$ cat src/rtl/unified_mem_arbiter.sv
// Arbiter that lets instruction fetch and data access share one single-ported memory.
// Define ARB_RR_EN to use round-robin arbitration on ties. Without it, D always beats I.
module unified_mem_arbiter #(
    parameter int unsigned ADDR_W  = 32,
    parameter int unsigned DATA_W  = 32,
    parameter int unsigned TIMEOUT = 255
) (
    input  logic              clk,
    input  logic              rst,
    input  logic              if_req,
    input  logic [ADDR_W-1:0] if_addr,
    input  logic              if_kill,
    output logic              if_done,
    output logic [DATA_W-1:0] if_rdata,
    input  logic              dm_req,
    input  logic              dm_we,
    input  logic [ADDR_W-1:0] dm_addr,
    input  logic [DATA_W-1:0] dm_wdata,
    output logic              dm_done,
    output logic [DATA_W-1:0] dm_rdata,
    output logic              stall_F,
    output logic              stall_M,
    output logic              mem_req,
    output logic              mem_we,
    output logic [ADDR_W-1:0] mem_addr,
    output logic [DATA_W-1:0] mem_wdata,
    input  logic              mem_rvalid,
    input  logic [DATA_W-1:0] mem_rdata,
    output logic              err_timeout
);

    localparam int unsigned CNT_W = (TIMEOUT < 1) ? 1 : $clog2(TIMEOUT + 1);

    typedef enum logic [1:0] {IDLE, WAIT_I, WAIT_D} state_t;

    state_t             state;
    logic [CNT_W-1:0]   cnt;
    logic               drop;
    logic               at_limit;
    logic               finish;
    logic               i_ok;
    logic               pick_i;

    // A transaction ends on a response or when the wait budget runs out. A response wins a tie.
    assign at_limit = (cnt == CNT_W'(TIMEOUT));
    assign finish   = mem_rvalid || at_limit;
    assign i_ok     = if_req && !if_kill;

`ifdef ARB_RR_EN
    logic last_i;
    assign pick_i = i_ok && (!dm_req || !last_i);
`else
    assign pick_i = i_ok && !dm_req;
`endif

    assign if_done     = !rst && (state == WAIT_I) && finish && !drop && !if_kill;
    assign dm_done     = !rst && (state == WAIT_D) && finish;
    assign err_timeout = !rst && (state != IDLE) && at_limit && !mem_rvalid;
    assign if_rdata    = mem_rdata;
    assign dm_rdata    = mem_rdata;
    assign stall_F     = if_req && !if_done;
    assign stall_M     = dm_req && !dm_done;

    always_ff @(posedge clk) begin
        if (rst) begin
            state     <= IDLE;
            cnt       <= '0;
            drop      <= 1'b0;
            mem_req   <= 1'b0;
            mem_we    <= 1'b0;
            mem_addr  <= '0;
            mem_wdata <= '0;
`ifdef ARB_RR_EN
            last_i    <= 1'b0;
`endif
        end else begin
            mem_req <= 1'b0;
            case (state)
                IDLE: begin
                    if (pick_i) begin
                        state     <= WAIT_I;
                        mem_req   <= 1'b1;
                        mem_we    <= 1'b0;
                        mem_addr  <= if_addr;
                        mem_wdata <= '0;
                        cnt       <= '0;
`ifdef ARB_RR_EN
                        last_i    <= 1'b1;
`endif
                    end else if (dm_req) begin
                        state     <= WAIT_D;
                        mem_req   <= 1'b1;
                        mem_we    <= dm_we;
                        mem_addr  <= dm_addr;
                        mem_wdata <= dm_wdata;
                        cnt       <= '0;
`ifdef ARB_RR_EN
                        last_i    <= 1'b0;
`endif
                    end
                end
                WAIT_I: begin
                    // A kill seen in the same cycle as the response is handled combinationally on if_done.
                    if (finish) begin
                        state <= IDLE;
                        drop  <= 1'b0;
                    end else begin
                        cnt <= cnt + CNT_W'(1);
                        if (if_kill) drop <= 1'b1;
                    end
                end
                WAIT_D: begin
                    if (finish) state <= IDLE;
                    else        cnt   <= cnt + CNT_W'(1);
                end
                default: state <= IDLE;
            endcase
        end
    end

endmodule
$ cat config.mk
export PLATFORM = ihp-sg13g2
export DESIGN_NAME = unified_mem_arbiter
export DESIGN_NICKNAME = d
export VERILOG_FILES = /design/src/rtl/unified_mem_arbiter.sv
export SDC_FILE = /design/constraint.sdc
export NUM_CORES = 1
export LEC_CHECK = 0
export ABC_CLOCK_PERIOD_IN_PS = 1300
export BUFFER_PORTS_ARGS = -buffer_cell sg13g2_buf_2
export CORE_AREA = 18 18 167 126
export CTS_CLUSTER_SIZE = 8
export DETAILED_ROUTE_END_ITERATION = 10
export DIE_AREA = 0 0 185 144
export GPL_TIMING_DRIVEN = 0
export PLACE_DENSITY = 0.85
export RECOVER_POWER = 100
export SKIP_LAST_GASP = 1
export SYNTH_ARGS = -nofsm -noshare
export SYNTH_HDL_FRONTEND = slang
export SYNTH_SLANG_ARGS = --single-unit
$ cat constraint.sdc
create_clock -name clk -period 1.3 [get_ports clk]
set_input_delay 0.26 -clock clk [delete_from_list [all_inputs] [get_ports clk]]
set_output_delay 0.26 -clock clk [all_outputs]
set_load 0.005 [all_outputs]
==> flow_summary.json, run 1 <==
{
  "cts_tree": "built",
  "sw_frac_of_total_pct": 17.8,
  "grt_usage_pct": 10.7,
  "clockPowerShare_pct": 39.0,
  "drive_gt1_share_pct": 21.2,
  "n_fill_cell": 863,
  "hold_violations": 0,
  "area_growth_pct": 54.0,
  "n_tap_cell": 0,
  "comb_power_share_pct": 10.2,
  "relSlewSlack_pct": 90.1,
  "startpoint_type": "flip-flop",
  "violations": "max-fanout violations, negative setup slack",
  "dieHeight_um": 144,
  "rsz0062_at_grt": "true",
  "final_cells": 782,
  "postPlaceCellArea_sq_um": 9620,
  "power_density_nw_per_um2": 652,
  "regArea_sq_um": 3780,
  "diodes": 0,
  "vias_per_cell": 5.20,
  "io_pins": 270,
  "drc": 0,
  "finalCritPeriodShare_pct": 109,
  "rows": 28,
  "setup_ws_ns": -0.122,
  "core_area_sq_um": 15700,
  "antenna_found_initial": 0,
  "internal_power_w": 0.00556,
  "hp-class": "input port to flip-flop",
  "tightest_slew_ns": 0.249,
  "synth_area_per_cell_sq_um": 16.4,
  "grt_pass1_vias": 4112,
  "synth_compound_area_share_pct": 18.0,
  "power_frac_seq_pct": 50.8,
  "end_kind": "output port",
  "portBuffers": 236,
  "fin_crit_ns": 1.42,
  "design_area_sq_um": 10400,
  "reg2reg_depth": 8,
  "die_area_sq_um": 26600,
  "synth_comb_area_leader": "compound AO/OA/AOI/OAI gates",
  "cts.clk_slew.worst_paths_ns": 0.03,
  "p_sw_w": 0.00121,
  "postRouteWirelength_um": 21900,
  "gp_congestion": 0.587,
  "dr.pass1.iters": 4,
  "layout_common_cells": "buf_1 (231), buf_2 (124), tiehi (77), dfrbpq_1 (72), a22oi_1 (71)",
  "ys_types": 28,
  "cts-root-to-sink-buffers": 2,
  "vias": 4068,
  "multi_input_area_sq_um": 2150,
  "vdd_drop_max_uv": 8290,
  "setup_viol": 5,
  "dp_cells": 747,
  "dp_hpwl_um": 18400,
  "die_x_um": 185,
  "crit_fanout": 4,
  "fin_skew_ns": 0.00534,
  "drt.antenna.violating_nets": 0,
  "finalMaxSlewViolations": 0,
  "path_class": "flip-flop to output port",
  "final.setup.tns_ns": -0.396,
  "critical_path_arrival_ns": 1.16,
  "hold_buffers": 0,
  "synth_mux_area_share_pct": 0.538,
  "synthCells": 410,
  "yosysWarnings": 1,
  "drv_fanout": 1,
  "dpl_worst_slack_ns": -0.349,
  "grt_max_degree": 17,
  "worstSkewPairLatency_ns": 0.29,
  "p_leak_nw": 392,
  "cts_sinks": 77,
  "initial_core_util_pct": 42.9,
  "synth-simple-area-share_pct": 12.9,
  "grt_pass1_wl_um": 31900,
  "cts_root_buf": "buf_8",
  "max_freq_ghz": 0.703,
  "final_common_cell": "buf_1",
  "overflow": 0,
  "drv_cap": 0,
  "syn_area_sq_um": 6740,
  "synth_xor_area_share_pct": 0,
  "fin_nets": 916,
  "ys_seq_elements": 77,
  "outcome": "finished, violations left",
  "htree_levels": 4,
  "synth.yosys.seq_area_share_pct": 56.0,
  "drtIter0Drc": 212,
  "hold_depth": 3,
  "cts_made_buffers": 17,
  "wl_per_cell_um": 28.0,
  "cp.required_ns": 1.04,
  "hold-worst-slack_ns": 0.141
}
## power groups by stage
stage | clock network (W) | logic [W] | registers (W)
floorplan | 0 | 0.000300 | 0.00346
detailed placement | 0 | 0.000702 | 0.00346
finish | 0.00264 | 0.000692 | 0.00343
global placement | 0 | 0.000647 | 0.00346
CTS | 0.00267 | 0.000721 | 0.00344
global route | 0.00278 | 0.000766 | 0.00344
## registers in the layout, summed over array words and instances, names as in the netlist
register / flops
mem_wdata: 32
mem_addr: 32
drop: 1
state: 2
mem_we: 1
cnt: 8
mem_req: 1
## layout make-up
cell class	count	area share [%]
repair buffers	277	22.0
clock inverters	3	0.157
inverters	10	0.524
plain buffers	93	7.59
flip-flops and latches	77	36.4
tie cells	77	5.38
multi-input cells	228	20.7
clock buffers	17	7.22
## worst max-delay path, stage by stage (launching register included)
cell and delay [ns]:
dfrbpq_2 0.19, and4_1 0.18, buf_8 0.09, a21oi_2 0.07
buf_2 0.09, nor4_2 0.11, nor2_1 0.07, buf_2 0.08
## kinds of logic after synthesis
kind of cell / count (synthesis)
AOI/OAI and AO/OA: 118
and+or+nand+nor: 108
buffers and inverters: 104
DFF: 77
muxes: 2
other: 1
## cells in the mapped netlist (all sizes together)
master	count	share of area, %
buf	94	12
dfrbpq	77	56
a22oi	71	11
nor2	43	4.6
a21oi	40	5.4
nand2	34	3.7
inv	10	0.81
nand2b	7	0.94
nor3	6	0.92
and2	4	0.54
nor2b	3	0.40
o21ai	3	0.40
a21o	2	0.38
a221oi	2	0.43
and4	2	0.43
mux2	2	0.54
nand3	2	0.27
nor4	2	0.32
or2	2	0.30
nand3b	1	0.19
nand4	1	0.16
or3	1	0.19
tiehi	1	0.11
## routing by layer
| layer | global-route usage [%] | wire length, um |
|---|---|---|
| Metal2 | 29.2 | 12700 |
| Metal3 | 15.0 | 8430 |
| Metal5 | 0 | 0 |
| Metal4 | 0.0987 | 779 |
## stage by stage
step	power (W)	utilization, %
floorplan	0.00376	-
global placement	0.00410	60.1
detailed placement	0.00417	61.3
CTS	0.00683	67.2
global route	0.00699	66.1
finish	0.00677	66.1
## worst paths after layout
kind                                     from             to  slack [ns]
worst max-delay path                   cnt[2]        stall_M       -0.12
worst min register to register  mem_wdata[26]  mem_wdata[26]        0.30
worst min-delay path              dm_addr[10]   mem_addr[10]        0.14
worst max register to register       state[0]  mem_wdata[18]        0.03
## repair_timing
item	CTS	global route
setup endpoints to repair	53	53
setup buffers	12	4
resized for setup	22	10
pin swaps	5	2
(Power assumes the default switching activity.)
==> inputs of run 2 (changes only) <==
- CORE_AREA: 18 18 167 126 -> 18 18 175 131
- DIE_AREA: 0 0 185 144 -> 0 0 193 149
- PLACE_DENSITY: 0.85 -> 0.78
==> run 2 against run 1 <==
The flow still finishes with violations (max-fanout violations, negative setup slack). Largest cell class unchanged. Register-to-register slack improved by 0.04 ns. Non-clock buffer count is 3 lower. Combinational power shrank 2%.
==> flow_summary.json, run 2 (same netlist as run 1, synthesis figures left out) <==
{
  "outcome": "finished, violations left",
  "violations": "max-fanout violations, negative setup slack",
  "startpoint": "cnt[3]",
  "cp_slowest_cell": "dfrbpq_2",
  "htree_levels": 4,
  "regToRegStartpoint": "state[0]",
  "cp.required_ns": 1.04,
  "wl_per_cell_um": 26.9,
  "setup_ws_ns": -0.159,
  "hold_buffers": 0,
  "cts_tree": "built",
  "dr_wl_metal3_um": 8320,
  "p_leak_nw": 477,
  "dieHeight_um": 149,
  "fin_crit_ns": 1.46,
  "drtIter0Drc": 195,
  "layout_common_cells": "buf_1 (229), buf_2 (126), tiehi (77), a22oi_1 (71), dfrbpq_1 (71)",
  "grt_pass1_wl_um": 30500,
  "worstHoldStart": "dm_addr[11]",
  "metal2_length_um": 12200,
  "cpLargestDelayFamily": "simple AND/OR/NAND/NOR gates",
  "critical_path_arrival_ns": 1.20,
  "grt_pass1_vias": 4192,
  "grt_usage_pct": 9.54,
  "dr.pass1.iters": 4,
  "drv_fanout": 1,
  "end_kind": "output port",
  "path_class": "flip-flop to output port",
  "finalCoreUtilization_pct": 60.3,
  "fin_nets": 913,
  "die_x_um": 193,
  "startpoint_type": "flip-flop",
  "diodes": 0,
  "setup_viol": 5,
  "worstSkewPairLatency_ns": 0.29,
  "wl_metal4_um": 467,
  "drive_gt1_share_pct": 21.3,
  "rsz0062_at_grt": "true",
  "finalMaxSlewViolations": 0,
  "grt_max_degree": 17,
  "crit_chain": "and4_1 > buf_8 > a21oi_2 > nand3b_1 > and2_1 > buf_2",
  "rows": 29,
  "postRouteWirelength_um": 21000,
  "dp_hpwl_um": 17700,
  "fin_skew_ns": 0.00363,
  "io_pins": 270,
  "die_area_sq_um": 28800,
  "critical_path.max_stage_delay_ns": 0.19,
  "finalCritPeriodShare_pct": 112,
  "top_regs": "mem_addr (32), mem_wdata (32), cnt (8)",
  "cts-root-to-sink-buffers": 2,
  "drc": 0,
  "drt.antenna.violating_nets": 0,
  "area_growth_pct": 53.4,
  "initial_core_util_pct": 39.3,
  "design_area_sq_um": 10300,
  "hold-worst-slack_ns": 0.138,
  "crit_fanout": 4,
  "vdd_drop_max_uv": 23000,
  "core_area_sq_um": 17200,
  "drv_cap": 0,
  "postPlaceCellArea_sq_um": 9620,
  "antenna_found_initial": 0,
  "power_density_nw_per_um2": 652,
  "cts_root_buf": "buf_8",
  "cts_sinks": 77,
  "n_fill_cell": 1000,
  "max_freq_ghz": 0.685,
  "vias": 4007,
  "gp_congestion": 0.592,
  "cts.clk_slew.worst_paths_ns": 0.03,
  "final.setup.tns_ns": -0.613,
  "n_tap_cell": 0,
  "cp_num_buf_inv": 2,
  "hp-class": "input port to flip-flop",
  "tightest_slew_ns": 0.228,
  "final_common_cell": "buf_1",
  "overflow": 0,
  "hold_violations": 0,
  "portBuffers": 236,
  "relSlewSlack_pct": 90.9,
  "cts_made_buffers": 17,
  "vias_per_cell": 5.14
}
## run 2: final cells by class
cell class,instances,area [sq um],share of cell area (%)
Clock buffer,17,749,7.25
Timing Repair Buffer,274,2240,21.7
Clock inverter,3,16.3,0.158
Multi-Input combinational cell,228,2140,20.7
Sequential cell,77,3780,36.6
Tie cell,77,559,5.40
Buffer,93,789,7.63
Inverter,10,54.4,0.526
## run 2: what timing repair did
action | in CTS | in global routing
setup endpoints to repair | 53 | 55
pin swaps | 6 | 3
cloned | 0 | 0
resized for setup | 21 | 7
setup buffers | 11 | 2
## run 2: worst reg2reg max path, stage by stage, from the launching register on
cell	delay, ns
dfrbpq_2	0.21
or2_2	0.17
nor3_2	0.12
buf_2	0.14
buf_8	0.09
buf_1	0.16
a22oi_1	0.11
a21oi_1	0.09
## run 2: worst paths after layout
check                           depth (start not counted)            to  slack, ns
worst max-delay path                                    6       stall_F      -0.16
worst min-delay path                                    3  mem_addr[11]       0.14
worst max register to register                          7   mem_addr[9]       0.07
worst min register to register                          2  mem_wdata[3]       0.30
## run 2: through the flow
step                setup slack, ns  cells  power, W
finish                       -0.159    779   0.00675
global route                 -0.258    779   0.00697
CTS                          -0.133    778   0.00682
detailed placement           -0.398    747   0.00416
global placement            -0.0834    722   0.00411
floorplan                     0.228    486   0.00376
## run 2: routing by layer
layer   vias up  part of all wire (%)  GRT usage, %
Metal1     2097                     -             -
Metal2     1819                    58          25.5
Metal3       91                    40          13.9
Metal4        0                   2.2        0.0628
Metal5        -                     0             0
## run 2: power breakdown
group | total, W | switching, W | internal (W)
combinational | 0.000680 | 0.000354 | 0.000326
clock | 0.00263 | 0.000784 | 0.00185
sequential | 0.00344 | 0.0000485 | 0.00339
==> inputs of run 3 (changes only) <==
- ABC_AREA: default -> 1
- CORE_AREA: 18 18 175 131 -> 18 18 174 131
- DIE_AREA: 0 0 193 149 -> 0 0 192 149
- PLACE_DENSITY: 0.78 -> 0.79
==> run 3 against run 2 <==
The run still ends with max-fanout violations, negative setup slack unresolved. Area after synthesis fell by 0.24%. Register-to-register slack got worse by 0.44 ns. Count of clock-buffer cells in the layout did not move. Clock power barely moved. Total power rose by 0.40%. Synthesized cell count rose by 2.4%. Final cell count rose by 3.3%. Sequential power barely moved. Largest cell class unchanged. Largest power group unchanged.
==> flow_summary.json, run 3 <==
{
  "drv_cap": 0,
  "regArea_sq_um": 3780,
  "finalMaxSlewViolations": 0,
  "path_class": "flip-flop to flip-flop",
  "finalCritPeriodShare_pct": 129,
  "power_density_nw_per_um2": 648,
  "synthTopCellsByCount": "buf_1 (85), dfrbpq_1 (77), nor2_1 (59), a22oi_1 (50), nand2_1 (36)",
  "synth_top_cell_by_area": "dfrbpq_1",
  "cts_sinks": 77,
  "synth_area_per_cell_sq_um": 16.0,
  "grt_max_degree": 17,
  "grt_pass1_vias": 4170,
  "hold-worst-slack_ns": 0.170,
  "cts_made_buffers": 17,
  "tightest_slew_ns": 0.374,
  "comb_power_share_pct": 10.8,
  "overflow": 0,
  "synthFlopType": "dfrbpq_1",
  "fin_skew_ns": 0.00262,
  "regToRegStartpoint": "cnt[2]",
  "cts_tree": "built",
  "cts-root-to-sink-buffers": 2,
  "drv_fanout": 1,
  "final_common_cell": "buf_1",
  "syn_area_sq_um": 6730,
  "final_cells": 805,
  "setup_ws_ns": -0.372,
  "max_freq_ghz": 0.598,
  "synthCells": 420,
  "setup_viol": 52,
  "internal_power_w": 0.00558,
  "drt.antenna.violating_nets": 0,
  "dp_hpwl_um": 17900,
  "relSlewSlack_pct": 85.1,
  "startpoint": "cnt[2]",
  "die_x_um": 192,
  "violations": "max-fanout violations, negative setup slack",
  "worstHoldStart": "dm_wdata[21]",
  "p_leak_nw": 469,
  "core_area_sq_um": 17000,
  "synth.most_common_cell": "buf_1",
  "postPlaceCellArea_sq_um": 9620,
  "p_sw_w": 0.00119,
  "cts_root_buf": "buf_8",
  "sw_frac_of_total_pct": 17.6,
  "diodes": 0,
  "initial_core_util_pct": 39.5,
  "io_pins": 270,
  "synth.yosys.seq_area_share_pct": 56.1,
  "n_fill_cell": 969,
  "worstSkewPairLatency_ns": 0.28,
  "ys_seq_elements": 77,
  "startpoint_type": "flip-flop",
  "cp.required_ns": 1.47,
  "outcome": "finished, violations left",
  "dieHeight_um": 149,
  "synth_top_area_share_pct": 56.1,
  "vias_per_cell": 5.06,
  "grt_usage_pct": 9.69,
  "hp-class": "input port to flip-flop",
  "ys_types": 22,
  "n_tap_cell": 0,
  "grt_pass1_wl_um": 31200,
  "die_area_sq_um": 28600,
  "antenna_found_initial": 0,
  "postRouteWirelength_um": 21600,
  "synth_area_leaders": "dfrbpq_1 (56%), buf_1 (9.2%), a22oi_1 (8.1%), nor2_1 (6.4%), nand2_1 (3.9%)",
  "area_growth_pct": 55.4,
  "cts.clk_slew.worst_paths_ns": 0.03,
  "vdd_drop_max_uv": 7960,
  "clockPowerShare_pct": 38.4,
  "critical_path_arrival_ns": 1.84,
  "rows": 29,
  "fin_nets": 939,
  "gp_congestion": 0.585,
  "dp_cells": 759,
  "design_area_sq_um": 10500,
  "top_regs": "mem_addr (32), mem_wdata (32), cnt (8)",
  "final.setup.tns_ns": -3.32,
  "hold_violations": 0,
  "finalCoreUtilization_pct": 61.3,
  "layout_common_cells": "buf_1 (249), buf_2 (121), tiehi (77), dfrbpq_1 (74), nor2_1 (57)",
  "rsz0062_at_grt": "true",
  "htree_levels": 4,
  "power_frac_seq_pct": 50.8,
  "dr.pass1.iters": 5,
  "portBuffers": 237,
  "drc": 0,
  "yosysWarnings": 1,
  "fin_crit_ns": 1.67,
  "crit_fanout": 2,
  "multi_input_area_sq_um": 2230,
  "end_kind": "flip-flop",
  "drive_gt1_share_pct": 20.5,
  "drtIter0Drc": 195,
  "vias": 4074,
  "wl_per_cell_um": 26.9
}
[run 3: cells by family (layout without fill, tap and decap cells)]
group	after synthesis	in the layout	share of synthesized area, %
buffers and inverters	104	413	11.1
AO/OA/AOI/OAI	91	91	14.8
flip-flops	77	77	56.1
AND/OR/NAND/NOR	147	147	17.9
other	1	77	0.108
[run 3: worst paths after layout]
kind                            cells past startpoint  slack, ns            end
worst min-delay path                                3       0.17  mem_wdata[21]
worst min register to register                      2       0.30   mem_addr[11]
worst max-delay path                               18      -0.37         cnt[7]
worst max register to register                     18      -0.37         cnt[7]
[run 3: power groups by stage]
stage | logic [W] | registers [W] | clock network [W]
6_report | 0.000732 | 0.00344 | 0.00260
3_5_place_dp | 0.000731 | 0.00347 | 0
3_3_place_gp | 0.000675 | 0.00346 | 0
4_1_cts | 0.000759 | 0.00344 | 0.00264
5_1_grt | 0.000813 | 0.00345 | 0.00273
2_1_floorplan | 0.000320 | 0.00346 | 0
[run 3: final cells by class]
cell class                 instances  area share [%]
sequential                        77            36.1
buffer                            90            6.42
timing repair buffer             289            22.7
clock buffer                      17            7.17
tie                               77            5.35
multi-input combinational        238            21.3
clock inverter                     3           0.156
inverter                          14           0.746
[run 3: what timing repair did]
| item | 4_1_cts | 5_1_grt |
|---|---|---|
| hold buffers | 0 | 0 |
| endpoints found under the hold margin | 0 | 0 |
| setup buffers | 24 | 4 |
| endpoints found under the setup margin | 70 | 71 |
| pin swaps | 8 | 6 |
| resized for setup | 22 | 21 |
[run 3: worst max-delay path, stage by stage, from the launching register on]
cell      delay, ns
dfrbpq_2       0.18
nand3_1        0.12
nor3_2         0.11
nand4_1        0.15
inv_1          0.08
buf_1          0.09
buf_1          0.07
buf_1          0.06
buf_1          0.07
buf_1          0.08
buf_1          0.06
buf_1          0.06
buf_1          0.06
buf_1          0.07
buf_1          0.07
buf_1          0.07
nor2_1         0.04
nand2_1        0.04
a21oi_1        0.05
[run 3: through the flow]
step                      power [W]  setup WS [ns]
after floorplan             0.00378         0.0952
after detailed placement    0.00420         -0.373
after global placement      0.00414         -0.148
after CTS                   0.00684         -0.316
final                       0.00677         -0.372
after global routing        0.00700         -0.485
[run 3: per-layer routing]
layer | routed length [um] | part of all wire (%) | global-route usage (%) | vias to the layer above
Metal5 | 0 | 0 | 0 | -
Metal4 | 824 | 3.8 | 0.365 | 0
Metal3 | 8770 | 41 | 14.4 | 138
Metal2 | 12000 | 56 | 25.3 | 1806
Metal1 | - | - | - | 2130
